$ cat src/rtl/p_mul_pkg.sv
// p_mul_pkg: shared types and helpers for the packed-lane multiplier.
//   state_e     : controller states (IDLE, BUSY, DONE)
//   XLEN_*/BPS_*: legal operand widths and bits-per-step values
//   widest_sel  : index of the widest lane width selected by a pw vector
//   lane_steps  : number of steps needed to retire one lane's multiplier
package p_mul_pkg;

    typedef enum logic [1:0] {
        IDLE = 2'd0,
        BUSY = 2'd1,
        DONE = 2'd2
    } state_e;

    localparam int unsigned XLEN_32 = 32;
    localparam int unsigned XLEN_64 = 64;
    localparam int unsigned BPS_1   = 1;
    localparam int unsigned BPS_2   = 2;
    localparam int unsigned BPS_4   = 4;

    // Lowest set bit of pw is the widest lane; an all-zero pw falls back to
    // full-width lanes so the operation still terminates.
    function automatic logic [2:0] widest_sel(input logic [7:0] pw);
        logic [2:0] sel;
        logic       found;
        sel   = 3'd0;
        found = 1'b0;
        for (int unsigned i = 0; i < 8; i++) begin
            if (pw[i] && !found) begin
                sel   = 3'(i);
                found = 1'b1;
            end
        end
        return sel;
    endfunction

    function automatic logic [6:0] lane_steps(input int unsigned xlen,
                                              input logic [2:0]  sel,
                                              input int unsigned bps);
        return 7'((xlen >> sel) / bps);
    endfunction

endpackage

$ cat src/rtl/p_mul_step.sv
// p_mul_step: one combinational multiply step over all lanes.
//   acc_i    : 2*XLEN accumulator, lane k in slot [2*LW*k +: 2*LW]
//   mcand_i  : multiplicand in the same slot layout, pre-shifted by prior steps
//   mplier_i : multiplier, packed lanes, pre-shifted right by prior steps
//   sel_i    : lane width index (LW = XLEN >> sel_i)
//   clmul_i  : combine partial products by XOR instead of addition
//   acc_o    : accumulator after retiring BPS multiplier bits per lane
module p_mul_step
    import p_mul_pkg::*;
#(
    parameter int unsigned XLEN = 32,
    parameter int unsigned BPS  = 1,
    parameter int unsigned PWW  = $clog2(XLEN)
) (
    input  logic [2*XLEN-1:0] acc_i,
    input  logic [2*XLEN-1:0] mcand_i,
    input  logic [XLEN-1:0]   mplier_i,
    input  logic [2:0]        sel_i,
    input  logic              clmul_i,
    output logic [2*XLEN-1:0] acc_o
);

    // bits_w[w][j][p]: multiplier bit j of the lane owning accumulator bit p,
    // for lane width index w. Spreads each lane's bit across its whole slot.
    logic [2*XLEN-1:0] bits_w [PWW][BPS];
    logic [2*XLEN-1:0] bits_sel [BPS];

    for (genvar w = 0; w < PWW; w++) begin : g_w
        localparam int unsigned LW = XLEN >> w;
        for (genvar j = 0; j < BPS; j++) begin : g_j
            for (genvar p = 0; p < 2*XLEN; p++) begin : g_p
                if (j < LW) begin : g_bit
                    assign bits_w[w][j][p] = mplier_i[(p / (2*LW)) * LW + j];
                end else begin : g_none
                    assign bits_w[w][j][p] = 1'b0;
                end
            end
        end
    end

    always_comb begin
        for (int unsigned j = 0; j < BPS; j++) begin
            bits_sel[j] = '0;
            for (int unsigned w = 0; w < PWW; w++) begin
                if (sel_i == 3'(w)) begin
                    bits_sel[j] = bits_w[w][j];
                end
            end
        end
    end

    // A lane's running sum never exceeds (2^LW-1)^2 < 2^(2*LW), so a
    // full-width add produces no carry out of any lane slot.
    always_comb begin
        logic [2*XLEN-1:0] acc;
        logic [2*XLEN-1:0] pp;
        acc = acc_i;
        pp  = '0;
        for (int unsigned j = 0; j < BPS; j++) begin
            pp  = (mcand_i << j) & bits_sel[j];
            acc = clmul_i ? (acc ^ pp) : (acc + pp);
        end
        acc_o = acc;
    end

endmodule

$ cat src/rtl/p_mul_rx.sv
// p_mul_rx: iterative packed-lane integer / carry-less multiplier.
//   clock, resetn : rising-edge clock, asynchronous active-low reset
//   valid / ready : request held until the one-cycle ready strobe
//   mul_l / mul_h : select low (priority) or high half of each lane product
//   clmul         : carry-less product
//   pw            : one-hot lane width, pw[i] -> lanes of XLEN>>i bits
//   crs1 / crs2   : multiplicand / multiplier, packed lanes
//   result        : registered packed result, zero outside DONE
module p_mul_rx
    import p_mul_pkg::*;
#(
    parameter int unsigned XLEN = 32,
    parameter int unsigned BPS  = 1,
    parameter int unsigned PWW  = $clog2(XLEN)
) (
    input  logic            clock,
    input  logic            resetn,
    input  logic            valid,
    output logic            ready,
    input  logic            mul_l,
    input  logic            mul_h,
    input  logic            clmul,
    input  logic [PWW-1:0]  pw,
    input  logic [XLEN-1:0] crs1,
    input  logic [XLEN-1:0] crs2,
    output logic [XLEN-1:0] result
);

    state_e            state_q, state_d;
    logic [6:0]        cnt_q, cnt_d;
    logic [2*XLEN-1:0] acc_q, acc_d;
    logic [2*XLEN-1:0] mcand_q, mcand_d;
    logic [XLEN-1:0]   mplier_q, mplier_d;
    logic [2:0]        sel_q, sel_d;
    logic              mul_l_q, mul_l_d;
    logic              mul_h_q, mul_h_d;
    logic              clmul_q, clmul_d;
    logic              ready_q, ready_d;
    logic [XLEN-1:0]   result_q, result_d;

    logic [2:0]        sel_in;
    logic [6:0]        steps;
    logic [2*XLEN-1:0] step_acc;
    logic [2*XLEN-1:0] mcand_sel;
    logic [XLEN-1:0]   lo_sel, hi_sel;

    logic [2*XLEN-1:0] mcand_w [PWW];
    logic [XLEN-1:0]   lo_w    [PWW];
    logic [XLEN-1:0]   hi_w    [PWW];

    assign sel_in = widest_sel(8'(pw));
    assign steps  = lane_steps(XLEN, sel_q, BPS);

    // Per lane width: spread crs1 lanes into 2*LW slots, and gather the low
    // and high LW bits of each accumulator slot back into packed lanes.
    for (genvar w = 0; w < PWW; w++) begin : g_w
        localparam int unsigned LW = XLEN >> w;
        for (genvar p = 0; p < 2*XLEN; p++) begin : g_exp
            if ((p % (2*LW)) < LW) begin : g_src
                assign mcand_w[w][p] = crs1[(p / (2*LW)) * LW + (p % (2*LW))];
            end else begin : g_zero
                assign mcand_w[w][p] = 1'b0;
            end
        end
        for (genvar b = 0; b < XLEN; b++) begin : g_ext
            assign lo_w[w][b] = acc_q[(b / LW) * 2 * LW + (b % LW)];
            assign hi_w[w][b] = acc_q[(b / LW) * 2 * LW + LW + (b % LW)];
        end
    end

    always_comb begin
        mcand_sel = '0;
        lo_sel    = '0;
        hi_sel    = '0;
        for (int unsigned w = 0; w < PWW; w++) begin
            if (sel_in == 3'(w)) begin
                mcand_sel = mcand_w[w];
            end
            if (sel_q == 3'(w)) begin
                lo_sel = lo_w[w];
                hi_sel = hi_w[w];
            end
        end
    end

    p_mul_step #(
        .XLEN (XLEN),
        .BPS  (BPS),
        .PWW  (PWW)
    ) u_step (
        .acc_i    (acc_q),
        .mcand_i  (mcand_q),
        .mplier_i (mplier_q),
        .sel_i    (sel_q),
        .clmul_i  (clmul_q),
        .acc_o    (step_acc)
    );

    always_comb begin
        state_d  = state_q;
        cnt_d    = cnt_q;
        acc_d    = acc_q;
        mcand_d  = mcand_q;
        mplier_d = mplier_q;
        sel_d    = sel_q;
        mul_l_d  = mul_l_q;
        mul_h_d  = mul_h_q;
        clmul_d  = clmul_q;
        ready_d  = 1'b0;
        result_d = '0;
        unique case (state_q)
            IDLE: begin
                if (valid) begin
                    state_d  = BUSY;
                    cnt_d    = '0;
                    acc_d    = '0;
                    mcand_d  = mcand_sel;
                    mplier_d = crs2;
                    sel_d    = sel_in;
                    mul_l_d  = mul_l;
                    mul_h_d  = mul_h;
                    clmul_d  = clmul;
                end
            end
            BUSY: begin
                if (!valid) begin
                    state_d = IDLE;
                    cnt_d   = '0;
                    acc_d   = '0;
                end else if (cnt_q == steps) begin
                    // All N steps retired; this cycle latches the result so
                    // ready and result appear together in DONE.
                    state_d  = DONE;
                    ready_d  = 1'b1;
                    result_d = mul_l_q ? lo_sel : (mul_h_q ? hi_sel : '0);
                end else begin
                    acc_d    = step_acc;
                    mcand_d  = mcand_q << BPS;
                    mplier_d = mplier_q >> BPS;
                    cnt_d    = cnt_q + 7'd1;
                end
            end
            DONE: begin
                state_d = IDLE;
                cnt_d   = '0;
                acc_d   = '0;
            end
            default: begin
                state_d = IDLE;
            end
        endcase
    end

    always_ff @(posedge clock or negedge resetn) begin
        if (!resetn) begin
            state_q  <= IDLE;
            cnt_q    <= '0;
            acc_q    <= '0;
            mcand_q  <= '0;
            mplier_q <= '0;
            sel_q    <= '0;
            mul_l_q  <= 1'b0;
            mul_h_q  <= 1'b0;
            clmul_q  <= 1'b0;
            ready_q  <= 1'b0;
            result_q <= '0;
        end else begin
            state_q  <= state_d;
            cnt_q    <= cnt_d;
            acc_q    <= acc_d;
            mcand_q  <= mcand_d;
            mplier_q <= mplier_d;
            sel_q    <= sel_d;
            mul_l_q  <= mul_l_d;
            mul_h_q  <= mul_h_d;
            clmul_q  <= clmul_d;
            ready_q  <= ready_d;
            result_q <= result_d;
        end
    end

    assign ready  = ready_q;
    assign result = result_q;

endmodule

$ cat config.mk
export PLATFORM = ihp-sg13g2
export DESIGN_NAME = p_mul_rx
export DESIGN_NICKNAME = d
export VERILOG_FILES = /design/src/rtl/p_mul_pkg.sv /design/src/rtl/p_mul_step.sv /design/src/rtl/p_mul_rx.sv
export SDC_FILE = /design/constraint.sdc
export NUM_CORES = 1
export LEC_CHECK = 0
export BUFFER_PORTS_ARGS = -buffer_cell sg13g2_buf_4
export CAP_MARGIN = 10
export CELL_PAD_IN_SITES_DETAIL_PLACEMENT = 1
export CELL_PAD_IN_SITES_GLOBAL_PLACEMENT = 2
export CORE_MARGIN = 30
export CORE_UTILIZATION = 36
export DETAILED_ROUTE_END_ITERATION = 16
export HOLD_SLACK_MARGIN = 0.06
export PLACE_DENSITY = 0.9
export SKIP_CTS_REPAIR_TIMING = 1
export SLEW_MARGIN = 20
export SYNTH_ARGS = -nofsm -noshare
export SYNTH_HDL_FRONTEND = slang
export SYNTH_HIERARCHICAL = 1
export SYNTH_SLANG_ARGS = --single-unit
$ cat constraint.sdc
create_clock -name clock -period 2.3 [get_ports clock]
set_input_delay 0.46 -clock clock [delete_from_list [all_inputs] [get_ports clock]]
set_output_delay 0.46 -clock clock [all_outputs]
set_load 0.02 [all_outputs]
==> results of run 1 <==
[state kept, by name (all words and copies together), names as in the netlist, 2 cells and up]
| register | flops |
|---|---|
| result | 32 |
| cnt_q | 7 |
| state_q | 2 |
| sel_q | 3 |
| acc_q | 64 |
| mcand_q | 64 |
| mplier_q | 32 |
[cell type report]
class                           count  share of cell area, %
Clock buffer                       33                   3.65
Inverter                          170                   2.28
Timing Repair Buffer              854                   18.4
Multi-Input combinational cell   1987                   50.7
Sequential cell                   208                   24.9
[where the power goes]
part / switching [mW] / internal [mW]
Clock: 1.13 / 2.09
Combinational: 4.63 / 3.46
Sequential: 0.927 / 6.21
[per-stage QoR]
step	TNS, ns	instance area, um2	hold WS, ns	utilization, %
2_1_floorplan	0	34200	0.271	-
3_3_place_gp	-4.63	38700	0.292	41.0
4_1_cts	-10.17	40200	0.311	42.7
6_report	-9.96	41000	0.315	43.5
5_1_grt	-19.44	41000	0.321	43.5
3_5_place_dp	-8.58	38700	0.305	41.1
[path summary, 6_finish.rpt]
path / startpoint / to / depth (start not counted)
setup / recovery: sel_q[1] / acc_q[21] / 27
setup reg to reg: sel_q[1] / acc_q[21] / 27
hold / removal: mcand_q[63] / mcand_q[63] / 2
hold reg to reg: mcand_q[63] / mcand_q[63] / 2
max in group asynchronous: resetn / mcand_q[63] / 4
min in group asynchronous: resetn / mplier_q[29] / 2
[per-layer routing]
metal	track usage, %	wire length [um]	part of all wire [%]	vias to the layer above
Metal5	0	44	0.041	-
Metal1	-	-	-	10508
Metal2	21.9	50000	46	10389
Metal4	0.513	6500	6.0	11
Metal3	17.0	51300	48	931
[critical path: stages, from the launching register on]
cell and delay, ns:
dfrbpq_2 0.24, buf_8 0.10, nor2_2 0.14, buf_1 0.11
nand3_1 0.18, a21o_1 0.19, buf_1 0.08, buf_1 0.06
buf_1 0.06, buf_1 0.06, buf_1 0.06, buf_1 0.07
buf_1 0.07, buf_1 0.07, buf_1 0.06, buf_1 0.06
buf_1 0.07, buf_1 0.07, buf_1 0.07, buf_1 0.08
buf_1 0.09, nand2_1 0.05, a21o_2 0.14, o21ai_1 0.06
a21oi_1 0.10, xnor2_1 0.11, inv_1 0.05, o21ai_1 0.08
[logic make-up (layout without fill, tap and decap cells)]
logic type      after synthesis  in the layout
flops                       208            208
compound gates              840            840
buf+inv                     454           1057
simple gates                843            843
xor+xnor                    133            133
mux                         171            171
[layout by cell type, fill, tap and decap left out, types with 66 or more instances in the layout]
cell type and n:
nand3_1 85, inv_1 168, buf_4 118, o21ai_1 422, buf_2 66, nor2b_1 75, buf_1 648, xnor2_1 78
nor2_1 161, a21oi_1 142, a22oi_1 187, mux2_1 166, and2_1 71, nand2_1 214, dfrbpq_1 205
==> reports/results.ini, run 1 <==
[logic_synthesis]
synth_top_area_cell=dfrbpq_1
synthesis.area_um2=34200
ys_top_cells_by_area=dfrbpq_1 30%, o21ai_1 11%, mux2_1 8.8%
synth_common_cells=422 x o21ai_1, 220 x buf_1, 220 x nand2_1, 208 x dfrbpq_1, 187 x a22oi_1
synth_top_area_share_pct=29.8
synth_comb_area_leader=compound AO/OA/AOI/OAI gates
synth_compound_area_share_pct=24.2
synth_nets=2724
yosysUniqueCellTypes=39
yosys-mux-area-fraction_pct=9.31
synth-seq-cells=208
synthXorXnorAreaFrac_pct=5.65
synth-simple-area-share_pct=21.1
synth_warnings=4
synth-seq-area-share_pct=29.8
avgSynthCellArea_um2=12.9
ys.flop_type=dfrbpq_1
yosysMostFrequentCell=o21ai_1
synthCells=2649

[floorplanning]
rows=81
start_util_pct=36.3
ios=108
core_area_um2=94200
die_area_um2=136000
die_h_um=368
die_w_um=368
taps=0

[cells_and_area]
fin_cells=3252
drive_above_1_share_pct=9.07
fillerInstances=7012
nets=3327
syn_to_final_growth_pct=19.8
n_antenna_cell=0
seqCellArea_um2=10200
multi_input_area_um2=20800

[clocking]
numCtsBuffers=31
path_clk_slew_ns=0.03
clock_path_buffers=3
worstSkewPairLatency_ns=0.27
tritoncts=done
cts-root-buf=buf_16
cts.sinks=208
htreeDepth=2

[placed_design]
routabilityCongestion=0.543
io_buffers=107
preCtsSetupSlack_ns=-0.364
placedCellCount=3157
place_hpwl_um=88800

[timing]
rsz0062_at_grt=yes
worst_slack_ns=-0.418
drv_fanout=0
min_period_over_period_pct=118
drv_slew=0
hold_viol_final=0
fin_skew_ns=0.00729
period_needed_ns=2.72
worst_pin_slew_ns=0.505
setup_viol=45
fmax_mhz=368
slew_headroom_pct=79.8

[routing]
routed_wl_um=108000
first_pass_iters=5
drt_iter0_markers=1584
wire_per_inst_um=33.2
vias=21839
antenna_left=0
routed_via_density=6.72
drc=0

[setup_path]
worstPathMaxFanout=8
worstPathRequired_ns=2.44
end_kind=flip-flop
crit_type=reg2reg
cp-start-kind=flip-flop
regToRegSetupSlack_ns=-0.42
cp.arrival_ns=2.86

[pwr]
power.total_mw=18.5
p_leak_nw=3190
ir_worst_vdd_mv=18.8
powerDensity_nw_per_um2=450

[grt]
gr-total-overflow=0
grt_start_max_net_pins=9
antenna_found_initial=0
grt_pass1_vias=21553
grt_pass1_wl_um=157000
grt.total_usage_pct=9.73

[run_status]
run_status=finished, violations left
violations=negative setup slack

[run]
maxCapViolations=0

[worst_hold_path]
hold_class=reg2reg

No activity file was read; power rests on OpenSTA's default activity.
==> run 2, diff against run 1 <==
CORE_UTILIZATION = 40   (was 36)
CTS_CLUSTER_DIAMETER = 50   (was default)
PLACE_DENSITY = 0.94   (was 0.9)
RECOVER_POWER = 25   (was default)
clock period = 3.3 ns   (was 2.3 ns; I/O delays follow)
==> reports/results.ini, run 2 (synthesized netlist as in run 1, its figures left out) <==
[grt]
gr-total-overflow=0  ; unchanged
grt_pass1_vias=20316  ; -5.7%
antenna_found_initial=0  ; unchanged
grt_pass1_wl_um=149000  ; -4.7%
grt.total_usage_pct=10.3  ; +0.56 points
grt_start_max_net_pins=9  ; unchanged

[clocking]
path_clk_slew_ns=0.02  ; about the same
htreeDepth=3  ; +1
numCtsBuffers=45  ; +45%
cts-root-buf=buf_16
cts.sinks=208  ; unchanged
tritoncts=done
worstSkewPairLatency_ns=0.27  ; about the same
clock_path_buffers=3  ; unchanged

[placed_design]
routabilityCongestion=0.546  ; +0.46%
place_hpwl_um=80700  ; -9.1%
io_buffers=107  ; unchanged

[pwr]
powerDensity_nw_per_um2=348  ; -23%
p_leak_nw=2830  ; -11%
ir_worst_vdd_mv=7.82  ; -58%

[setup_path]
cp-start-kind=flip-flop
rr_worst_depth=16  ; -41%
r2r-start=sel_q[1]
end_kind=flip-flop
r2r_end=acc_q[57]
crit_start=sel_q[1]
regToRegSetupSlack_ns=0.23  ; +0.65 ns
cp.arrival_ns=3.20  ; +0.34 ns
worstPathRequired_ns=3.44  ; +1.00 ns
worstPathMaxFanout=7  ; -1
crit_type=reg2reg

[timing]
hold-worst-slack_ns=0.315  ; +0.000395 ns
setup_viol=0  ; -100%
hold_viol_final=0  ; unchanged
worst_pin_slew_ns=0.810  ; +0.304 ns
fin_skew_ns=0.00695  ; -0.000340 ns
min_period_over_period_pct=92.9  ; -25 points
period_needed_ns=3.07  ; +0.347 ns
setup_tns_ns=0  ; +9.96 ns
rsz0062_at_grt=no
drv_slew=0  ; unchanged
fmax_mhz=326  ; -11%
slew_headroom_pct=67.7  ; -12 points
drv_fanout=0  ; unchanged

[routing]
wire_per_inst_um=34.7  ; +4.7%
routed_wl_um=99800  ; -7.5%
drc=0  ; unchanged
first_pass_iters=5  ; unchanged
antenna_left=0  ; unchanged
vias=20323  ; -6.9%
routed_via_density=7.07  ; +5.3%
drt_iter0_markers=1471  ; -7.1%

[floorplanning]
taps=0  ; unchanged
die_area_um2=124000  ; -8.4%
core_area_um2=84900  ; -9.8%
rows=77  ; -4.9%
ios=108  ; unchanged
die_h_um=352  ; -4.3%
die_w_um=352  ; -4.3%
start_util_pct=40.3  ; +4.0 points

[run]
maxCapViolations=0  ; unchanged

[cells_and_area]
reg.largest.list=acc_q x64, mcand_q x64
utilization_pct=45.0  ; +1.5 points
syn_to_final_growth_pct=11.7
drive_above_1_share_pct=5.99  ; -3.1 points
layout_commonest_cell=o21ai_1
nets=2921  ; -12%
mostFrequentLayoutCells=422 x o21ai_1, 345 x buf_1, 220 x nand2_1
n_antenna_cell=0  ; unchanged

[worst_hold_path]
min_path_cells=1  ; -1
hold_end=mplier_q[9]
hp-start=mplier_q[9]
hold_class=reg2reg

[run_status]
run_status=finished, final reports clean

==> run 2: cell count changes in the layout (fill, tap and decap cells not counted), moves of 16 or more <==
cell	change
buf_8	-19
a21oi_1	+16
buf_16	+22
buf_4	-36
buf_2	-59
buf_1	-303
a21oi_2	-16
==> run 2: worst max-delay path by stage <==
stage                     slack (ns)        end  depth (start not counted)
after floorplan                 0.97  acc_q[63]                         17
after global placement          0.42  acc_q[60]                         17
after detailed placement        0.34  acc_q[60]                         17
after CTS                       0.31  acc_q[60]                         17
after global routing           0.004  acc_q[63]                         16
final                           0.23  acc_q[57]                         16
==> run 2: per-stage QoR <==
step / instances / power (mW) / worst slack (ns) / instance area [um2]
2_1_floorplan: 2649 / 8.23 / 0.969 / 34200
3_3_place_gp: 2798 / 9.34 / 0.417 / 35700
3_5_place_dp: 2798 / 9.58 / 0.344 / 35700
4_1_cts: 2872 / 13.2 / 0.314 / 38400
5_1_grt: 2873 / 13.9 / 0.00411 / 38200
6_report: 2873 / 13.3 / 0.235 / 38200
==> run 2: layout make-up <==
type                    count  area (um2)
multi-input cells        1987       20600
clock inverters            16         122
repair buffers            434        3760
fillers                  6205       46700
inverters                 170         933
clock buffers              58        2590
flip-flops and latches    208       10200
==> run 2: power by group <==
part,switching (mW),internal (mW),total (mW)
registers,0.689,4.33,5.02
clock network,1.01,2.53,3.55
logic,2.88,1.84,4.72
total,4.58,8.70,13.3
==> run 2: worst max-delay path, cell delays in order (launching register included) <==
cell      delay, ns
dfrbpq_1       0.25
buf_1          0.19
nand3b_1       0.22
a21oi_1        0.27
o21ai_1        0.20
xor2_1         0.17
nor4_1         0.27
a22oi_1        0.14
or3_1          0.17
nand3_1        0.10
a21oi_2        0.13
o21ai_1        0.19
a22oi_1        0.18
o21ai_1        0.17
xnor2_1        0.13
inv_1          0.05
o21ai_1        0.08
==> run 2: metal layers <==
| layer | GRT usage [%] | vias to the layer above | wire length (um) |
|---|---|---|---|
| Metal5 | 0.0194 | - | 119 |
| Metal4 | 0.835 | 13 | 6510 |
| Metal3 | 17.8 | 822 | 48500 |
| Metal2 | 23.0 | 9782 | 44700 |
| Metal1 | - | 9706 | - |
==> run 3, diff against run 2 <==
ABC_AREA = 1   (was default)
PLACE_DENSITY = 0.95   (was 0.94)
==> reports/results.ini, run 3 <==
[run_status]
run_status=finished, violations left
violations=negative setup slack

[setup_path]
worstPathRequired_ns=3.49  ; +0.05 ns
cp_common_cell=nand2_2
crit_slowest_cell=dfrbpq_2
end_kind=flip-flop
crit_path_end=acc_q[56]
r2r_end=acc_q[56]
crit_cells=48  ; +32
worst-path-buf-inv=1  ; -1
r2r-start=sel_q[1]
crit_type=reg2reg
critPathMaxStageDelay_ns=0.20  ; -0.07 ns
crit_start=sel_q[1]
cp-start-kind=flip-flop
cp.arrival_ns=3.52  ; +0.32 ns
worstPathMaxFanout=6  ; -1
path_delay_family=simple AND/OR/NAND/NOR gates
regToRegSetupSlack_ns=-0.02  ; -0.26 ns
rr_worst_depth=48  ; +32

[cells_and_area]
final_cell_area_um2=33800  ; -11%
layout_commonest_cell=nand2_1
mostFrequentLayoutCells=719 x nand2_1, 248 x inv_1, 242 x nand3_1
n_antenna_cell=0  ; unchanged
nets=2769  ; -5.2%
syn_to_final_growth_pct=16.1
reg.largest.list=acc_q x64, mcand_q x64
drive_above_1_share_pct=11.5  ; +5.6 points

[logic_synthesis]
synth_common_cells=739 x nand2_1, 243 x inv_1, 242 x nand3_1, 208 x dfrbpq_1, 188 x nor2_1
synth_top_area_cell=dfrbpq_1
synth-seq-area-share_pct=35.0  ; +5.2 points
synth_warnings=4  ; unchanged
synth_nets=2496  ; -8.4%
yosysUniqueCellTypes=33  ; -15%
ys_top_cells_by_area=dfrbpq_1 35%, nand2_1 18%, nand3_1 7.5%
synth-seq-cells=208  ; unchanged
synthesis.area_um2=29100  ; -15%
avgSynthCellArea_um2=12.0  ; -6.8%
synth_top_area_share_pct=35.0  ; +5.2 points
synthCells=2421  ; -8.6%
ys.flop_type=dfrbpq_1
yosysMostFrequentCell=nand2_1

[placed_design]
postPlaceCellArea_um2=30800  ; -14%
routabilityCongestion=0.510  ; -6.5%
place_hpwl_um=64500  ; -20%
io_buffers=107  ; unchanged

[routing]
metal4WireLength_um=4290  ; -34%
first_pass_iters=5  ; unchanged
antenna_left=0  ; unchanged
vias=16690  ; -18%
routed_wl_um=78700  ; -21%
drc=0  ; unchanged
drt_iter0_markers=905  ; -38%
wl_metal2_um=38200  ; -14%
routed-wl-metal3_um=36100  ; -26%
wire_per_inst_um=28.9  ; -17%
routed_via_density=6.14  ; -13%

[floorplanning]
start_util_pct=40.3  ; +0.061 points
taps=0  ; unchanged
die_w_um=330  ; -6.4%
die_area_um2=109000  ; -12%
ios=108  ; unchanged
core_area_um2=72300  ; -15%
rows=71  ; -7.8%
die_h_um=330  ; -6.4%

[grt]
grt_pass1_vias=17274  ; -15%
grt_start_max_net_pins=9  ; unchanged
grt.total_usage_pct=9.32  ; -0.97 points
antenna_found_initial=0  ; unchanged
grt_pass1_wl_um=119000  ; -20%
gr-total-overflow=0  ; unchanged

[timing]
setup_viol=3  ; +3
drv_fanout=0  ; unchanged
slew_headroom_pct=79.9  ; +12 points
rsz0062_at_grt=yes
fmax_mhz=301  ; -7.8%
min_period_over_period_pct=101  ; +7.9 points
worst_pin_slew_ns=0.504  ; -0.306 ns
period_needed_ns=3.32  ; +0.260 ns
setup_tns_ns=-0.0527  ; -0.0527 ns
hold-worst-slack_ns=0.291  ; -0.0240 ns
fin_skew_ns=0.0151  ; +0.00811 ns
hold_viol_final=0  ; unchanged
drv_slew=0  ; unchanged
worst_slack_ns=-0.0246  ; -0.260 ns

[pwr]
p_leak_nw=2280  ; -19%
power_frac_seq_pct=39.0  ; +1.2 points
p_comb_share_pct=32.4  ; -3.1 points
cell_internal_pwr_mw=8.05  ; -7.5%
netSwitchingPower_mw=4.07  ; -11%
pwr-share-clk_pct=28.6  ; +1.9 points
ir_worst_vdd_mv=11.2  ; +43%
powerDensity_nw_per_um2=359  ; +3.1%
swShare_pct=33.6  ; -0.90 points

[clocking]
clock_path_buffers=3  ; unchanged
tritoncts=done
cts-root-buf=buf_8
path_clk_slew_ns=0.03  ; about the same
numCtsBuffers=47  ; +4.4%
htreeDepth=3  ; unchanged
cts.sinks=208  ; unchanged
worstSkewPairLatency_ns=0.32  ; +0.05 ns

[run]
maxCapViolations=0  ; unchanged

[worst_hold_path]
hold_class=reg2reg

[run 3: worst register-to-register path, delay by kind of cell (launching register included)]
family | cells | stage delay [ns]
AND/OR/NAND/NOR | 44 | 2.50
AO/OA/AOI/OAI | 2 | 0.21
flip-flops | 1 | 0.20
buffers and inverters | 1 | 0.16
XOR/XNOR | 1 | 0.12
[run 3: power by group through the flow]
stage | registers [mW] | clock network (mW) | logic [mW]
2_1_floorplan | 4.53 | 0 | 2.97
3_3_place_gp | 4.73 | 0 | 3.68
3_5_place_dp | 4.75 | 0 | 3.81
4_1_cts | 4.74 | 3.47 | 3.85
5_1_grt | 4.80 | 3.58 | 4.35
6_report | 4.74 | 3.47 | 3.93
[run 3: worst min path at each step]
stage | startpoint | endpoint | cells after the start
final | mplier_q[17] | mplier_q[17] | 2
after global routing | mplier_q[13] | mplier_q[13] | 2
after CTS | mplier_q[23] | mplier_q[23] | 2
after detailed placement | mplier_q[23] | mplier_q[23] | 2
after global placement | mplier_q[29] | mplier_q[29] | 2
after floorplan | mplier_q[1] | mplier_q[1] | 2
[run 3: cell families after synthesis]
family | after synthesis | share of synthesized area [%]
mux | 34 | 2.12
simple gates | 1459 | 40.4
compound gates | 281 | 9.64
flops | 208 | 35.0
xor+xnor | 65 | 3.24
buf+inv | 374 | 9.62
[run 3: layout make-up]
class	count	area (um2)
fill	5446	38500
multi-input combinational	1839	16300
sequential	208	10200
timing repair buffer	350	3320
clock buffer	61	2550
inverter	248	1370
clock inverter	13	105
[run 3: metrics by stage]
step / total power, mW / utilization (%) / worst slack (ns) / instances
finish: 12.1 / 46.8 / -0.0246 / 2719
detailed placement: 8.57 / 42.6 / -0.104 / 2610
global route: 12.7 / 46.8 / -0.359 / 2719
floorplan: 7.50 / - / 0.301 / 2421
CTS: 12.1 / 46.3 / -0.133 / 2684
global placement: 8.41 / 42.6 / -0.0105 / 2610
[run 3: metal layers]
| layer | up-vias | share of wire [%] | global-route usage (%) |
|---|---|---|---|
| Metal1 | 8432 | - | - |
| Metal2 | 7779 | 49 | 21.6 |
| Metal3 | 473 | 46 | 15.6 |
| Metal4 | 6 | 5.5 | 0.785 |
| Metal5 | - | 0.051 | 0 |
